`src/rtl/iterative_divider_pkg.sv`:
```
`default_nettype none
// ============================================================================
//  Module      : iterative_divider_pkg
//  Description : Shared FSM encoding and constants for the iterative divider.
//  Revision    : 1.0 - initial release
// ============================================================================
package iterative_divider_pkg;

  // Controller states, explicit 2-bit encoding
  typedef enum logic [1:0] {
    IDLE   = 2'd0,
    DIVIDE = 2'd1,
    FIXUP  = 2'd2,
    DONE   = 2'd3
  } div_state_t;

  // Widest operand supported; constants are sized to it and sliced by users
  localparam int MAX_WIDTH = 64;

  // Quotient reported for a zero divisor (all ones at any width)
  localparam logic [MAX_WIDTH-1:0] DBZ_QUOTIENT = '1;

endpackage
`default_nettype wire

```
`src/rtl/iterative_divider_if.sv`:
```
`default_nettype none
// ============================================================================
//  Module      : iterative_divider_if
//  Description : Operand/result handshake bundle for the iterative divider.
//  Revision    : 1.0 - initial release
// ============================================================================
interface iterative_divider_if #(
  parameter int WIDTH = 32
);
  logic             in_valid;
  logic             in_ready;
  logic             is_signed;
  logic [WIDTH-1:0] dividend;
  logic [WIDTH-1:0] divisor;
  logic             out_valid;
  logic             out_ready;
  logic [WIDTH-1:0] quotient;
  logic [WIDTH-1:0] remainder;
  logic             div_by_zero;

  // Requester side: supplies operands, consumes results
  modport master (
    output in_valid, is_signed, dividend, divisor, out_ready,
    input  in_ready, out_valid, quotient, remainder, div_by_zero
  );

  // Divider side
  modport slave (
    input  in_valid, is_signed, dividend, divisor, out_ready,
    output in_ready, out_valid, quotient, remainder, div_by_zero
  );
endinterface
`default_nettype wire

```
`src/rtl/iterative_divider_div_step.sv`:
```
`default_nettype none
// ============================================================================
//  Module      : div_step
//  Description : One restoring shift-subtract iteration (combinational).
//                Shifts the next dividend bit into the partial remainder and
//                subtracts the divisor when it fits, emitting one quotient bit.
//  Revision    : 1.0 - initial release
// ============================================================================
module div_step #(
  parameter int WIDTH = 32
) (
  input  logic [WIDTH:0]   rem_in,
  input  logic [WIDTH-1:0] quo_in,
  input  logic [WIDTH-1:0] divisor,
  output logic [WIDTH:0]   rem_out,
  output logic [WIDTH-1:0] quo_out
);

  logic [WIDTH+1:0] shifted;
  logic [WIDTH+1:0] diff;
  logic             take;

  // The partial remainder stays below the divisor, so the shifted value fits
  // in WIDTH+1 bits; the extra top bit only serves as the borrow indicator.
  assign shifted = {rem_in, quo_in[WIDTH-1]};
  assign diff    = shifted - {2'b00, divisor};
  assign take    = ~diff[WIDTH+1];
  assign rem_out = take ? diff[WIDTH:0] : shifted[WIDTH:0];
  assign quo_out = {quo_in[WIDTH-2:0], take};

endmodule
`default_nettype wire

```
`src/rtl/iterative_divider.sv`:
```
`default_nettype none
// ============================================================================
//  Module      : iterative_divider
//  Description : Radix-2 restoring divider, signed/unsigned, one quotient bit
//                per cycle, valid/ready handshake on operands and results.
//  Revision    : 1.0 - initial release
// ============================================================================
module iterative_divider #(
  parameter int WIDTH = 32
) (
  input logic                 clk,
  input logic                 rst_n,
  input logic                 flush,
  iterative_divider_if.slave  bus
);
  import iterative_divider_pkg::*;

  localparam int CW = $clog2(WIDTH + 1);

  div_state_t       state;
  div_state_t       state_next;
  logic [CW-1:0]    count;
  logic [WIDTH:0]   part_rem;
  logic [WIDTH-1:0] quo_shift;
  logic [WIDTH-1:0] div_mag;
  logic             neg_quo;
  logic             neg_rem;
  logic [WIDTH-1:0] res_quotient;
  logic [WIDTH-1:0] res_remainder;
  logic             res_dbz;

  logic             accept;
  logic             divisor_zero;
  logic             dividend_neg;
  logic             divisor_neg;
  logic [WIDTH-1:0] dividend_mag;
  logic [WIDTH-1:0] divisor_mag;
  logic [WIDTH:0]   step_rem;
  logic [WIDTH-1:0] step_quo;

  assign accept       = bus.in_valid && (state == IDLE);
  assign divisor_zero = (bus.divisor == '0);
  assign dividend_neg = bus.is_signed && bus.dividend[WIDTH-1];
  assign divisor_neg  = bus.is_signed && bus.divisor[WIDTH-1];
  assign dividend_mag = dividend_neg ? (~bus.dividend + 1'b1) : bus.dividend;
  assign divisor_mag  = divisor_neg  ? (~bus.divisor  + 1'b1) : bus.divisor;

  assign bus.in_ready    = (state == IDLE);
  assign bus.out_valid   = (state == DONE);
  assign bus.quotient    = res_quotient;
  assign bus.remainder   = res_remainder;
  assign bus.div_by_zero = res_dbz;

  div_step #(.WIDTH(WIDTH)) u_step (
    .rem_in  (part_rem),
    .quo_in  (quo_shift),
    .divisor (div_mag),
    .rem_out (step_rem),
    .quo_out (step_quo)
  );

  // State register
  always_ff @(posedge clk or negedge rst_n) begin
    if (!rst_n) state <= IDLE;
    else        state <= state_next;
  end

  // Next-state logic; flush wins over every other input
  always_comb begin
    state_next = state;
    case (state)
      IDLE:    if (bus.in_valid) state_next = divisor_zero ? DONE : DIVIDE;
      DIVIDE:  if (count == CW'(1)) state_next = FIXUP;
      FIXUP:   state_next = DONE;
      DONE:    if (bus.out_ready) state_next = IDLE;
      default: state_next = IDLE;
    endcase
    if (flush) state_next = IDLE;
  end

  // Datapath: operand capture, iteration, sign fixup and result registers
  always_ff @(posedge clk or negedge rst_n) begin
    if (!rst_n) begin
      count         <= '0;
      part_rem      <= '0;
      quo_shift     <= '0;
      div_mag       <= '0;
      neg_quo       <= 1'b0;
      neg_rem       <= 1'b0;
      res_quotient  <= '0;
      res_remainder <= '0;
      res_dbz       <= 1'b0;
    end else if (!flush) begin
      case (state)
        IDLE: begin
          if (accept) begin
            if (divisor_zero) begin
              res_quotient  <= DBZ_QUOTIENT[WIDTH-1:0];
              res_remainder <= bus.dividend;
              res_dbz       <= 1'b1;
            end else begin
              part_rem  <= '0;
              quo_shift <= dividend_mag;
              div_mag   <= divisor_mag;
              count     <= CW'(WIDTH);
              neg_quo   <= dividend_neg ^ divisor_neg;
              neg_rem   <= dividend_neg;
              res_dbz   <= 1'b0;
            end
          end
        end
        DIVIDE: begin
          part_rem  <= step_rem;
          quo_shift <= step_quo;
          count     <= count - 1'b1;
        end
        FIXUP: begin
          res_quotient  <= neg_quo ? (~quo_shift + 1'b1) : quo_shift;
          res_remainder <= neg_rem ? (~part_rem[WIDTH-1:0] + 1'b1)
                                   : part_rem[WIDTH-1:0];
        end
        default: ;
      endcase
    end
  end

endmodule
`default_nettype wire

```
`src/flat_wrapper.sv`:
```
// flat-port wrapper written by rule: the top's interface ports become plain ports
module iterative_divider_flat import iterative_divider_pkg::*;
#(
  parameter int WIDTH = 32
)
  (clk, rst_n, flush, bus_in_valid, bus_is_signed, bus_dividend, bus_divisor, bus_out_ready, bus_in_ready, bus_out_valid, bus_quotient, bus_remainder, bus_div_by_zero);
  iterative_divider_if #(.WIDTH(WIDTH)) bus_i ();
  input logic clk;
  input logic rst_n;
  input logic flush;
  input wire logic [$bits(bus_i.in_valid)-1:0] bus_in_valid;
  input wire logic [$bits(bus_i.is_signed)-1:0] bus_is_signed;
  input wire logic [$bits(bus_i.dividend)-1:0] bus_dividend;
  input wire logic [$bits(bus_i.divisor)-1:0] bus_divisor;
  input wire logic [$bits(bus_i.out_ready)-1:0] bus_out_ready;
  output wire logic [$bits(bus_i.in_ready)-1:0] bus_in_ready;
  output wire logic [$bits(bus_i.out_valid)-1:0] bus_out_valid;
  output wire logic [$bits(bus_i.quotient)-1:0] bus_quotient;
  output wire logic [$bits(bus_i.remainder)-1:0] bus_remainder;
  output wire logic [$bits(bus_i.div_by_zero)-1:0] bus_div_by_zero;
  assign bus_i.in_valid = bus_in_valid;
  assign bus_i.is_signed = bus_is_signed;
  assign bus_i.dividend = bus_dividend;
  assign bus_i.divisor = bus_divisor;
  assign bus_i.out_ready = bus_out_ready;
  assign bus_in_ready = bus_i.in_ready;
  assign bus_out_valid = bus_i.out_valid;
  assign bus_quotient = bus_i.quotient;
  assign bus_remainder = bus_i.remainder;
  assign bus_div_by_zero = bus_i.div_by_zero;
  iterative_divider #(.WIDTH(WIDTH)) u_core (.clk(clk), .rst_n(rst_n), .flush(flush), .bus(bus_i));
endmodule
```
`config.mk`:
```
export PLATFORM = ihp-sg13g2
export DESIGN_NAME = iterative_divider_flat
export DESIGN_NICKNAME = d
export VERILOG_FILES = /design/src/rtl/iterative_divider_pkg.sv /design/src/rtl/iterative_divider_if.sv /design/src/rtl/iterative_divider_div_step.sv /design/src/rtl/iterative_divider.sv /design/src/flat_wrapper.sv
export SDC_FILE = /design/constraint.sdc
export NUM_CORES = 1
export LEC_CHECK = 0
export BUFFER_PORTS_ARGS = -buffer_cell sg13g2_buf_2
export CAP_MARGIN = 20
export CORE_MARGIN = 35
export CORE_UTILIZATION = 41
export DETAILED_ROUTE_END_ITERATION = 8
export GPL_TIMING_DRIVEN = 0
export HOLD_SLACK_MARGIN = 0.06
export PLACE_DENSITY = 0.65
export SETUP_SLACK_MARGIN = 0.4
export SYNTH_ARGS = -nofsm -noshare
export SYNTH_HDL_FRONTEND = slang
export SYNTH_SLANG_ARGS = --single-unit
export TNS_END_PERCENT = 5
```
`constraint.sdc`:
```
create_clock -name clk -period 5.45 [get_ports clk]
set_input_delay 0.2725 -clock clk [delete_from_list [all_inputs] [get_ports clk]]
set_output_delay 0.2725 -clock clk [all_outputs]
set_load 0.03 [all_outputs]
```
## Word-level counts from Yosys, hierarchy flattened

Cells that the tools add are included.

| word-level totals | value |
|---|---|
| register bits after elaboration | 172 |
| output and inout port bits | 67 |

| operators by class | value |
|---|---|
| equal/unequal tests | 10 |
| $add $sub $neg | 6 |
| multiplexer cells | 27 |
| bitwise gates (word level) | 8 |
| reductions and logical operators | 12 |

Operators with widths:

| cell | count |
|---|---|
| two-way mux 32 bit | 10 |
| case mux 32 bit (2 select lines) | 3 |
| adder 32 x 1 -> 32 bit, second input constant | 4 |
| inverter 32 bit | 4 |
| two-way mux 33 bit | 3 |
| case mux 33 bit (2 select lines) | 1 |
| subtractor 34 x 32 -> 34 bit | 1 |
| zero test 32 bit | 1 |
| two-way mux 6 bit | 2 |
| case mux 6 bit (2 select lines) | 1 |
| AND reduction 4 bit | 3 |
| two-way mux 2 bit | 5 |
| case mux 2 bit (4 select lines) | 1 |
| equality test 6 x 1 -> 1 bit, second input constant | 1 |
| != test 3 bit, second input constant | 2 |
| AND reduction 3 bit | 2 |
| subtractor 6 x 1 -> 6 bit, second input constant | 1 |
| equality test 2 bit, second input constant | 2 |
| != test 2 x 1 -> 1 bit, second input constant | 2 |
| nonzero test 2 bit | 2 |
| logical AND 1 bit | 3 |
| != test 3 x 2 -> 1 bit, second input constant | 1 |
| inverter 1 bit | 3 |
| equality test 2 x 1 -> 1 bit, second input constant | 1 |
| 4 further kinds | 4 |

## Depth between registers and ports, before layout

Gate-level depths: netlist (run 1).

| logic depth | value |
|---|---|
| word-level depth | 6 |
| mapped depth | 17 |

## By module

Synthesis (run 1) repeated with hierarchy kept, for this count alone.

| second synthesis, totals | value |
|---|---|
| cell total of the unflattened synthesis | 1633 |
| area, all modules | 22969.1 sq um |

By module, submodules not included:

| module | cells each | area each (sq um) | instances |
|---|---|---|---|
| iterative_divider | 1239 | 18828.9 | 1 |
| div_step | 394 | 4140.2 | 1 |

## Least setup slack after synthesis (run 1)

No wires, ideal clock.

| path | value |
|---|---|
| path type | input port to flip-flop |
| from | input bus_divisor[0] |
| to | register u_core.res_quotient[11] (netlist: u_core.bus.quotient[11]) |
| library setup time | 0.119 ns |
| required time | 5.331 ns |
| stages on the path | 16 |
| arrival time | 2.235 ns |
| path slack | 3.096 ns |
| path buffers | 5 |
| cell sequence | nor4_2 -> and4_1 -> and4_1 -> and4_1 -> buf_2 -> nand4_1 -> or4_1 -> or3_1 -> buf_4 -> nor2b_2 -> a21oi_2 -> nand2b_1 -> buf_4 -> buf_8 -> buf_8 -> a21o_1 |

| between the ends | value |
|---|---|
| word-level cells in the longest chain between the ends | 3 |

Ends and longest elaborated chain:

| item | RTL line | text |
|---|---|---|
| start, declared | flat_wrapper.sv:14 | `input wire logic [$bits(bus_i.divisor)-1:0] bus_divisor;` |
| zero test 32 bit | iterative_divider.sv:42 | `assign divisor_zero = (bus.divisor == '0);` |
| != test 2 x 1 -> 1 bit (no line) | - |  |
| AND reduction 4 bit (no line) | - |  |
| end signal, assigned | iterative_divider.sv:98 | `res_quotient <= DBZ_QUOTIENT[WIDTH-1:0];` |
| end signal, assigned | iterative_divider.sv:118 | `res_quotient <= neg_quo ? (~quo_shift + 1'b1) : quo_shift;` |
| end, declared | iterative_divider.sv:28 | `logic [WIDTH-1:0] res_quotient;` |

Every way passes these cells.
A chain may end at the register's enable or synchronous reset.

## Final worst setup path (run 1)

| path | value |
|---|---|
| from | input bus_divisor[0] |
| to | register u_core.part_rem[31] |

| between the ends | value |
|---|---|
| word-level cells in the longest chain between the ends | 3 |

Ends and longest elaborated chain:

| item | RTL line | text |
|---|---|---|
| zero test 32 bit | iterative_divider.sv:42 |  |
| != test 2 bit (no line) | - |  |
| AND reduction 4 bit (no line) | - |  |
| end signal, assigned | iterative_divider.sv:113 | `part_rem <= step_rem;` |
| end, declared | iterative_divider.sv:23 | `logic [WIDTH:0] part_rem;` |

Every way passes these cells.

==> qor.csv, run 1 <==
stage,metric,value,unit
route,wl_per_cell,31.05,um
floorplanning,start_util,41.68,%
floorplanning,die_height,300.5,um
synth,synthTopCellsByArea,"dfrbpq_1 39%, xnor2_1 8.2%, o21ai_1 7.7%",
sta,worstMarginPinSlew,0.4294,ns
route,wirelength_metal2,28020,um
synth,synth_nets,1616,
global_route,grt_pass1_wl,84560,um
synth,synthMuxAreaShare,0.4165,%
synth,syn_area,0.02178,mm2
power,p_leak,1816,nW
synth,synth_largest_area_cell,dfrbpq_1,
floorplanning,num_rows,60,
layout,drive_above_1_share,13.18,%
synth,synth_top_area_share,38.69,%
hold_path,hp-class,in -> reg,
sta,relSlewSlack,82.87,%
route,antenna_left,0,
outcome,violations,max-fanout violations,
cts,cts.path.max_buffers,3,
floorplanning,core_area,0.05225,mm2
layout,diodes,0,
floorplanning,io_pins,137,
critical_path,endpoint_kind,flop,
flow_run,max_cap_violations,0,
global_route,track_usage,8.173,%
synth,yosysSeqAreaShare,38.69,%
sta,fin_skew,0.02145,ns
route,wl,57250,um
route,vias,11720,
placed_design,portBuffers,132,
synth,yosys.cell_count.top_type,nand2_1,
route,dr_wl_metal3,26100,um
placed_design,dp_cells,1781,
synth,ys_dominant_reg_cell,dfrbpq_1,
layout,final_core_util,48.47,%
power,power.density,171.4,mW/mm2
synth,synth_simple_gate_area_share,23.76,%
layout,stdcell_count,1844,
sta,finalSetupTns,0,ns
global_route,grt_max_degree,17,
cts,ctsResizeCount,0,
synth,yosys_warnings,1,
critical_path,cp_cell_sequence,buf_2 -> nor4_2 -> and4_1 -> and4_1 -> and4_1 -> buf_2 -> nand4_1 -> or4_1 -> or3_1 -> buf_4 -> nand2b_1 -> a21oi_2 -> buf_4 -> buf_1 -> buf_8 -> buf_1 -> buf_8 -> buf_1 -> nand2_1 -> o21ai_1,
synth,synthTopCellsByCount,"208 x nand2_1, 184 x o21ai_1, 172 x dfrbpq_1",
global_route,grt_overflow,0,
critical_path,slowest_delay,0.26,ns
route,drc_errors,0,
route,drt-vias-per-instance,6.353,
layout,fillers,3132,
critical_path,critPathMaxFanout,8,
synth,ys_ff_latch,172,
cts,cts_root_buf,buf_8,
synth,synth_cell_types,34,
cts,clock_sinks,172,
cts,h-tree-depth,5,
cts,clk_pin_slew,0.03,ns
sta,rsz0062_at_grt,false,
placed_design,placed_cell_area,0.02373,mm2
sta,finalHoldViolCount,0,
cts,tritoncts,done,
global_route,grt_pass1_vias,11580,
synth,synth_comb_area_leader,simple AND/OR/NAND/NOR gates,
sta,final-setup-viol-count,0,
critical_path,worstSetupPathType,in -> reg,
floorplanning,nWellTaps,0,
critical_path,cp-start-kind,input port,
synth,synth-xor-area-share,11.93,%
cts,clock_latency,0.39,ns
power,peakVddDrop,3721,uV
route,wl_metal4,3115,um
critical_path,cp.required,5.69,ns
synth,synth.avg_cell_area,14.09,um2
synth,syn-instance-count,1546,
route,drt_iter0_drc,788,
sta,layout_min_cycle_time,3.246,ns
sta,min_period_over_period,59.55,%
layout,design_area,0.02533,mm2
placed_design,place.gp.congestion,0.5388,
sta,drv_fanout,1,
floorplanning,die_area,0.09029,mm2
layout,area_delta_synth_final,16.28,%
critical_path,slowest_stage,buf_1,
sta,drv_slew,0,
layout,final_nets,1904,
global_route,antenna_found_initial,0,
cts,numCtsBuffers,49,
synth,synth-compound-area-share,17.32,%
sta,max_freq,308.1,MHz
floorplanning,chipWidth,300.5,um
critical_path,worst_ep_arrival_time,3.48,ns
route,firstDrtPassIters,4,
outcome,status,"complete, but fails checks",
placed_design,dp_hpwl,47240,um
kinds of logic (layout without fill, tap and decap cells):
group	after synthesis	after routing
mux	5	5
simple gates	599	599
buf+inv	213	511
compound gates	378	378
flops	172	172
xor+xnor	179	179
per-layer routing:
layer / vias to the layer above / share of wire [%] / GRT usage [%]
Metal1: 5899 / - / -
Metal5: - / 0.012 / 0
Metal3: 365 / 46 / 13.49
Metal2: 5447 / 49 / 19.20
Metal4: 4 / 5.4 / 0.5978
state kept, by name, summed over array words and instances, names as in the netlist:
name                    flops
u_core.bus.div_by_zero      1
u_core.bus.quotient        32
u_core.bus.remainder       32
u_core.count                6
u_core.div_mag             32
u_core.neg_quo              1
u_core.neg_rem              1
u_core.part_rem            33
u_core.quo_shift           32
u_core.state                2
cells in the final DEF, fill, tap and decap left out, drive strengths merged, types with 18 or more instances in the layout:
cell type | Yosys | layout
xnor2 | 123 | 123
nor4 | 22 | 22
nor2 | 133 | 133
a21o | 31 | 31
o21ai | 184 | 184
nand2 | 208 | 208
nand2b | 52 | 52
xor2 | 56 | 56
buf | 132 | 416
nor2b | 41 | 41
inv | 81 | 93
nor3 | 40 | 40
a221oi | 21 | 21
or2 | 18 | 18
a21oi | 89 | 89
a22oi | 53 | 53
dfrbpq | 172 | 172
metrics by stage:
stage	total power, mW	setup WS [ns]	hold WS [ns]
after global routing	4.508	1.990	0.07686
after CTS	4.347	2.236	0.06196
after global placement	2.992	2.478	0.2720
final	4.341	2.204	0.1192
after detailed placement	3.028	1.868	0.2770
after floorplan	2.708	3.096	0.2691
worst max-delay path: cells and delay by family:
family                 cells  cell delay (ns)
buffers and inverters      9             1.31
AOI/OAI and AO/OA          2             0.15
and+or+nand+nor            9             1.73
worst paths after layout:
check	from	endpoint	slack, ns	cells after the start
worst max register to register	u_core.part_rem[17]	u_core.part_rem[31]	2.40	19
worst max-delay path	bus_divisor[0]	u_core.part_rem[31]	2.20	20
max in group asynchronous	rst_n	u_core.div_mag[0]	4.23	6
min in group asynchronous	rst_n	u_core.part_rem[7]	0.42	3
worst min register to register	u_core.bus.div_by_zero	u_core.bus.div_by_zero	0.28	2
worst min-delay path	bus_divisor[7]	u_core.div_mag[7]	0.12	3
power by group:
part / internal, mW / total (mW) / switching, mW
sequential: 2.01 / 2.12 / 0.106
clock: 0.878 / 1.32 / 0.445
combinational: 0.360 / 0.896 / 0.536
area by class of cell:
cell class | instances | area, um2 | share of cell area, %
repair buffers | 237 | 1978 | 7.808
plain buffers | 132 | 1277 | 5.043
clock buffers | 49 | 1504 | 5.938
multi-input cells | 1161 | 11640 | 45.95
clock inverters | 12 | 65.32 | 0.2579
inverters | 81 | 440.9 | 1.741
flip-flops and latches | 172 | 8426 | 33.27
what timing repair did:
action,4_1_cts,5_1_grt
hold buffers,2,0
setup buffers,0,0
endpoints found under the hold margin,2,0
Note: power is estimated with default switching activity, not from simulation.
==> run 2: changes to the inputs <==
- PLACE_DENSITY: 0.65 -> 0.68
- clock period: 5.45 -> 2.75 ns (I/O delays scaled with it)
==> run 2 against run 1 <==
  * The flow still finishes with violations (max-fanout violations)
  * Clock power up 98%
  * Combinational power up 130%
  * Clock skew up 0.0023 ns
  * Global-route usage up 0.28 points
  * Power up 100%
==> qor.csv, run 2 (same netlist as run 1, synthesis figures left out) <==
stage,metric,value,unit,change
global_route,grt_overflow,0,,unchanged
power,swShare,25.24,%,+0.21 points
cts,clock_sinks,172,,unchanged
floorplanning,io_pins,137,,unchanged
layout,area_delta_synth_final,26.96,%,
sta,worstMarginPinSlew,0.4009,ns,-0.02855 ns
placed_design,placed_cell_area,0.02373,mm2,unchanged
sta,max_freq,383.6,MHz,
power,p_leak,1727,nW,-4.9%
floorplanning,chipWidth,300.5,um,unchanged
sta,fin_skew,0.02379,ns,+0.002340 ns
route,wl,59810,um,+4.5%
power,switching_power,2.231,mW,+110%
route,vias,12650,,+8.0%
layout,final_core_util,52.92,%,+4.4 points
critical_path,cpMostUsedCell,buf_1,,
layout,final_nets,2064,,+8.4%
sta,final-setup-viol-count,0,,unchanged
route,drt-vias-per-instance,6.314,,-0.61%
cts,clk_pin_slew,0.03,ns,about the same
critical_path,worstSetupPathType,reg -> reg,,
critical_path,endpoint_kind,flop,,
layout,largest-register,u_core.part_rem,,
floorplanning,num_rows,60,,unchanged
layout,drive_above_1_share,15.37,%,+2.2 points
power,p_int,6.607,mW,+100%
placed_design,place.gp.congestion,0.5380,,-0.15%
power,pwr-share-seq,47.7,%,-1.2 points
route,firstDrtPassIters,5,,+1
cts,cts_root_buf,buf_8,,
sta,min_period_over_period,94.80,%,
power,pwr-share-comb,22.8,%,+2.2 points
global_route,antenna_found_initial,0,,unchanged
power,peakVddDrop,6573,uV,+77%
sta,drv_fanout,1,,unchanged
floorplanning,die_area,0.09029,mm2,unchanged
outcome,violations,max-fanout violations,,
route,drt_iter0_drc,818,,+3.8%
layout,design_area,0.02765,mm2,+9.2%
sta,finalSetupTns,0,ns,unchanged
sta,layout_min_cycle_time,2.607,ns,
power,power.density,319.7,mW/mm2,+87%
critical_path,slowest_delay,0.18,ns,-0.08 ns
global_route,grt_pass1_vias,12220,,+5.5%
cts,cts.path.max_buffers,3,,unchanged
cts,numCtsBuffers,49,,unchanged
layout,layout_common_cells,"240 x buf_1, 207 x nand2_1, 184 x o21ai_1",,
layout,largest_reg_flops,33,,unchanged
route,drc_errors,0,,unchanged
placed_design,portBuffers,132,,unchanged
floorplanning,start_util,41.68,%,unchanged
flow_run,max_cap_violations,0,,unchanged
critical_path,cp.required,2.99,ns,-2.70 ns
sta,drv_slew,0,,unchanged
cts,tritoncts,done,,
critical_path,worst_ep_arrival_time,2.85,ns,-0.63 ns
sta,finalHoldViolCount,0,,unchanged
outcome,status,"complete, but fails checks",,
route,wl_per_cell,29.85,um,-3.9%
layout,diodes,0,,unchanged
cts,h-tree-depth,5,,unchanged
global_route,grt_max_degree,17,,unchanged
cts,clock_latency,0.39,ns,about the same
sta,rsz0062_at_grt,true,,
floorplanning,core_area,0.05225,mm2,unchanged
sta,relSlewSlack,84.01,%,+1.1 points
floorplanning,nWellTaps,0,,unchanged
global_route,grt_pass1_wl,88330,um,+4.5%
hold_path,hp-class,in -> reg,,
floorplanning,die_height,300.5,um,unchanged
critical_path,cp-start-kind,flop,,
layout,layout_commonest_cell,buf_1,,
critical_path,slowest_stage,dfrbpq_1,,
placed_design,dp_hpwl,46660,um,-1.2%
global_route,track_usage,8.450,%,+0.28 points
critical_path,critPathMaxFanout,3,,-5
route,antenna_left,0,,unchanged
power,clock_power_share,29.5,%,-1.0 points
-- run 2: changes by cell type in the layout (fill, tap and decap cells not counted), moves of 6 or more --
cell,before,now
a21oi_1,85,79
a21oi_2,4,10
buf_1,189,240
buf_2,153,174
buf_8,44,61
dlygate4sd3_1,2,70
-- run 2: worst max-delay path: cells and delay by family (launching register included) --
kind,cells,cell delay [ns]
buffers and inverters,20,1.35
xor gates and xnor gates,2,0.20
and+or+nand+nor,6,0.50
AOI/OAI and AO/OA,3,0.22
DFF,1,0.18
-- run 2: final cells by class --
type	instances	area [um2]
Sequential cell	172	8433
Clock buffer	49	1504
Inverter	81	440.9
Fill cell	2947	24600
Timing Repair Buffer	397	4044
Buffer	132	1419
Clock inverter	12	65.32
Multi-Input combinational cell	1161	11750
-- run 2: through the flow --
step           power (mW)  hold WS [ns]  setup WS, ns  std cells
2_1_floorplan       5.366        0.2345        0.4708       1546
3_3_place_gp        5.924        0.2722      -0.04643       1678
3_5_place_dp        6.002        0.2750       -0.6830       1781
4_1_cts             8.788       0.06034        0.2155       1989
5_1_grt             9.176       0.08154       0.05501       2004
6_report            8.841       0.08031        0.1431       2004
-- run 2: final timing paths --
kind / start / end / slack (ns) / cells past startpoint
min in group asynchronous: rst_n / u_core.quo_shift[3] / 0.38 / 3
max in group asynchronous: rst_n / u_core.div_mag[22] / 1.63 / 6
setup / recovery: u_core.part_rem[1] / u_core.part_rem[6] / 0.14 / 31
hold / removal: bus_divisor[1] / u_core.div_mag[2] / 0.08 / 4
setup reg to reg: u_core.part_rem[1] / u_core.part_rem[6] / 0.14 / 31
hold reg to reg: u_core.bus.div_by_zero / u_core.bus.div_by_zero / 0.28 / 2
-- run 2: routing by layer --
metal / global-route usage (%) / vias up / routed length [um]
Metal5: 0 / - / 24
Metal4: 0.3860 / 5 / 4096
Metal3: 13.43 / 542 / 26610
Metal2: 20.73 / 5879 / 29080
Metal1: - / 6228 / -
-- run 2: timing repair --
item	in CTS	in global routing
endpoints found under the hold margin	79	0
hold buffers	70	0
pin swaps	27	18
gates resized for setup	63	36
setup buffers	77	15
setup endpoints to repair	164	161
-- run 2: power by group through the flow --
| stage | clock [mW] | combinational, mW | sequential, mW |
|---|---|---|---|
| 2_1_floorplan | 0 | 0.979 | 4.39 |
| 3_3_place_gp | 0 | 1.68 | 4.24 |
| 3_5_place_dp | 0 | 1.77 | 4.23 |
| 4_1_cts | 2.62 | 1.96 | 4.21 |
| 5_1_grt | 2.74 | 2.19 | 4.25 |
| 6_report | 2.61 | 2.02 | 4.21 |
==> run 3: changes to the inputs <==
- ABC_AREA: default -> 1
==> run 3 against run 2 <==
  * The flow finishes with violations (max-fanout violations, negative setup slack)
  * Routed wire length is 5.0% higher
  * Critical endpoint is now u_core.bus.remainder[9]
  * Largest cell class unchanged
  * Critical path depth increased by 19
  * Clock skew fell by 0.012 ns
  * Clock power barely moved
  * Power up 70%
  * Largest power group is now combinational logic
  * Setup slack got worse by 1.5 ns
  * First-iteration DRC count rose by 10%
  * Count of clock-buffer cells in the layout grew 1
  * Non-clock buffer count up 121
==> qor.csv, run 3 <==
stage,metric,value,unit,change
outcome,status,"complete, but fails checks",,
outcome,violations,"max-fanout violations, negative setup slack",,
cts,clock_sinks,172,,unchanged
cts,cts_root_buf,buf_8,,
sta,fin_skew,0.01169,ns,-0.01210 ns
flow_run,max_cap_violations,0,,unchanged
layout,multi_input_area,0.01097,mm2,-6.6%
critical_path,worst_ep_arrival_time,4.39,ns,+1.54 ns
critical_path,cp-start-kind,flop,,
synth,synthTopCellsByCount,"345 x nand2_1, 172 x dfrbpq_1, 167 x o21ai_1",,
synth,synth_top_area_share,40.09,%,+1.4 points
critical_path,slowest_delay,0.19,ns,about the same
route,firstDrtPassIters,7,,+2
synth,synth_comb_area_leader,simple AND/OR/NAND/NOR gates,,
critical_path,endpoint_kind,flop,,
synth,synth_nets,1629,,+0.80%
sta,relSlewSlack,87.93,%,+3.9 points
floorplanning,chipWidth,296.4,um,-1.4%
placed_design,portBuffers,136,,+3.0%
route,wl,62790,um,+5.0%
synth,synthMuxAreaShare,2.935,%,+2.5 points
sta,finalHoldViolCount,0,,unchanged
synth,ys_ff_latch,172,,unchanged
route,antenna_left,0,,unchanged
cts,clock_latency,0.38,ns,about the same
floorplanning,num_rows,59,,-1.7%
sta,drv_slew,0,,unchanged
layout,regArea,0.008430,mm2,about the same
critical_path,cpMostUsedCell,buf_1,,
floorplanning,io_pins,137,,unchanged
placed_design,place.gp.congestion,0.5329,,-0.95%
synth,synth_cell_types,32,,-5.9%
layout,final_core_util,58.53,%,+5.6 points
synth,yosys.cell_count.top_type,nand2_1,,
layout,largest_reg_flops,33,,unchanged
route,vias,13150,,+3.9%
power,power.density,510.8,mW/mm2,+60%
sta,worstMarginPinSlew,0.3028,ns,-0.09811 ns
sta,drv_fanout,1,,unchanged
synth,syn-instance-count,1559,,+0.84%
floorplanning,core_area,0.05042,mm2,-3.5%
global_route,track_usage,8.778,%,+0.33 points
cts,numCtsBuffers,49,,unchanged
layout,area_delta_synth_final,40.40,%,
global_route,grt_max_degree,17,,unchanged
layout,final_nets,2236,,+8.3%
critical_path,critPathMaxFanout,4,,+1
hold_path,hp-class,in -> reg,,
route,wl_per_cell,28.84,um,-3.4%
layout,largest-register,u_core.part_rem,,
placed_design,dp_hpwl,45080,um,-3.4%
floorplanning,die_area,0.08786,mm2,-2.7%
sta,finalSetupTns,-125.81,ns,-125.81 ns
global_route,grt_overflow,0,,unchanged
global_route,grt_pass1_vias,12480,,+2.1%
global_route,grt_pass1_wl,89550,um,+1.4%
sta,layout_min_cycle_time,4.125,ns,+1.518 ns
synth,synth.avg_cell_area,13.48,um2,-4.3%
sta,min_period_over_period,150.0,%,+55 points
layout,layout_common_cells,"332 x buf_1, 265 x nand2_1, 181 x buf_2",,
cts,tritoncts,done,,
route,drt_iter0_drc,901,,+10%
route,drt-vias-per-instance,6.041,,-4.3%
synth,ys_dominant_reg_cell,dfrbpq_1,,
critical_path,slowest_stage,dfrbpq_2,,
synth,synth-compound-area-share,15.05,%,-2.3 points
floorplanning,start_util,41.69,%,about the same
sta,final-setup-viol-count,171,,+171
floorplanning,die_height,296.4,um,-1.4%
layout,diodes,0,,unchanged
power,p_leak,1561,nW,-9.7%
cts,h-tree-depth,5,,unchanged
synth,yosysSeqAreaShare,40.09,%,+1.4 points
layout,fillers,2644,,-10%
route,drc_errors,0,,unchanged
sta,max_freq,242.5,MHz,-37%
layout,layout_commonest_cell,buf_1,,
sta,rsz0062_at_grt,true,,
synth,synth_largest_area_cell,dfrbpq_1,,
sta,worst_slack,-1.375,ns,-1.518 ns
cts,clk_pin_slew,0.03,ns,about the same
global_route,antenna_found_initial,0,,unchanged
synth,syn_area,0.02102,mm2,-3.5%
synth,yosys_warnings,1,,unchanged
synth,synth-xor-area-share,6.423,%,-5.5 points
synth,synthTopCellsByArea,"dfrbpq_1 40%, nand2_1 12%, o21ai_1 7.2%",,
layout,drive_above_1_share,22.46,%,+7.1 points
critical_path,cp.required,3.01,ns,+0.02 ns
cts,cts.path.max_buffers,3,,unchanged
floorplanning,nWellTaps,0,,unchanged
synth,synth_simple_gate_area_share,25.60,%,+1.8 points
power,peakVddDrop,14980,uV,+130%
critical_path,worstSetupPathType,reg -> reg,,
[run 3: per-stage QoR]
stage	cell area, um2	hold WS, ns	setup WS, ns	power, mW	std cells
after detailed placement	23200	0.2825	-1.589	10.65	1792
after global placement	22490	0.2799	-0.9521	10.32	1695
after global routing	29510	0.06740	-1.494	15.84	2177
final	29510	0.07524	-1.375	15.07	2177
after CTS	28210	0.06067	-0.7005	14.29	2102
after floorplan	21260	0.2345	-0.4930	8.949	1559
[run 3: kinds of logic (layout without fill, tap and decap cells)]
kind of cell	count (synthesis)	in the layout
AND/OR/NAND/NOR	668	668
AO/OA/AOI/OAI	338	338
buffers and inverters	254	872
flip-flops	172	172
XOR/XNOR	93	93
multiplexers	34	34
[run 3: worst max-delay path: cells and delay by family (launching register included)]
kind | cells | cell delay (ns)
AOI/OAI and AO/OA | 2 | 0.20
buffers and inverters | 40 | 2.88
DFF | 1 | 0.19
and+or+nand+nor | 8 | 0.75
[run 3: repair_timing]
| item | CTS | global route |
|---|---|---|
| setup buffers | 198 | 73 |
| hold buffers | 50 | 2 |
| hold endpoints to repair | 53 | 2 |
| resized for setup | 172 | 128 |
| setup endpoints to repair | 171 | 171 |
| pin swaps | 34 | 49 |
[run 3: worst paths after layout]
kind	startpoint	to	slack (ns)	depth (start not counted)
worst max-delay path	u_core.part_rem[1]	u_core.bus.remainder[9]	-1.37	50
max in group asynchronous	rst_n	u_core.bus.quotient[15]	1.83	5
worst min-delay path	bus_dividend[0]	u_core.bus.remainder[0]	0.08	3
worst min register to register	u_core.bus.quotient[28]	u_core.bus.quotient[28]	0.29	2
min in group asynchronous	rst_n	u_core.quo_shift[14]	0.36	3
worst max register to register	u_core.part_rem[1]	u_core.bus.remainder[9]	-1.37	50
[run 3: final cells by class]
class	instances	share of cell area [%]
timing repair buffer	556	20.06
buffer	94	5.595
clock inverter	12	0.2213
sequential	172	28.57
inverter	160	3.259
clock buffer	50	5.122
multi-input combinational	1133	37.17
[run 3: where the power goes]
group	total (mW)	switching (mW)	internal [mW]
sequential	5.33	0.473	4.85
clock	2.61	0.865	1.74
combinational	7.14	3.83	3.31
[run 3: layer usage]
metal	vias to the layer above	global-route usage, %	routed length, um
Metal1	6413	-	-
Metal2	6024	20.82	29960
Metal3	698	14.02	27300
Metal4	16	1.024	5493
Metal5	-	0	35
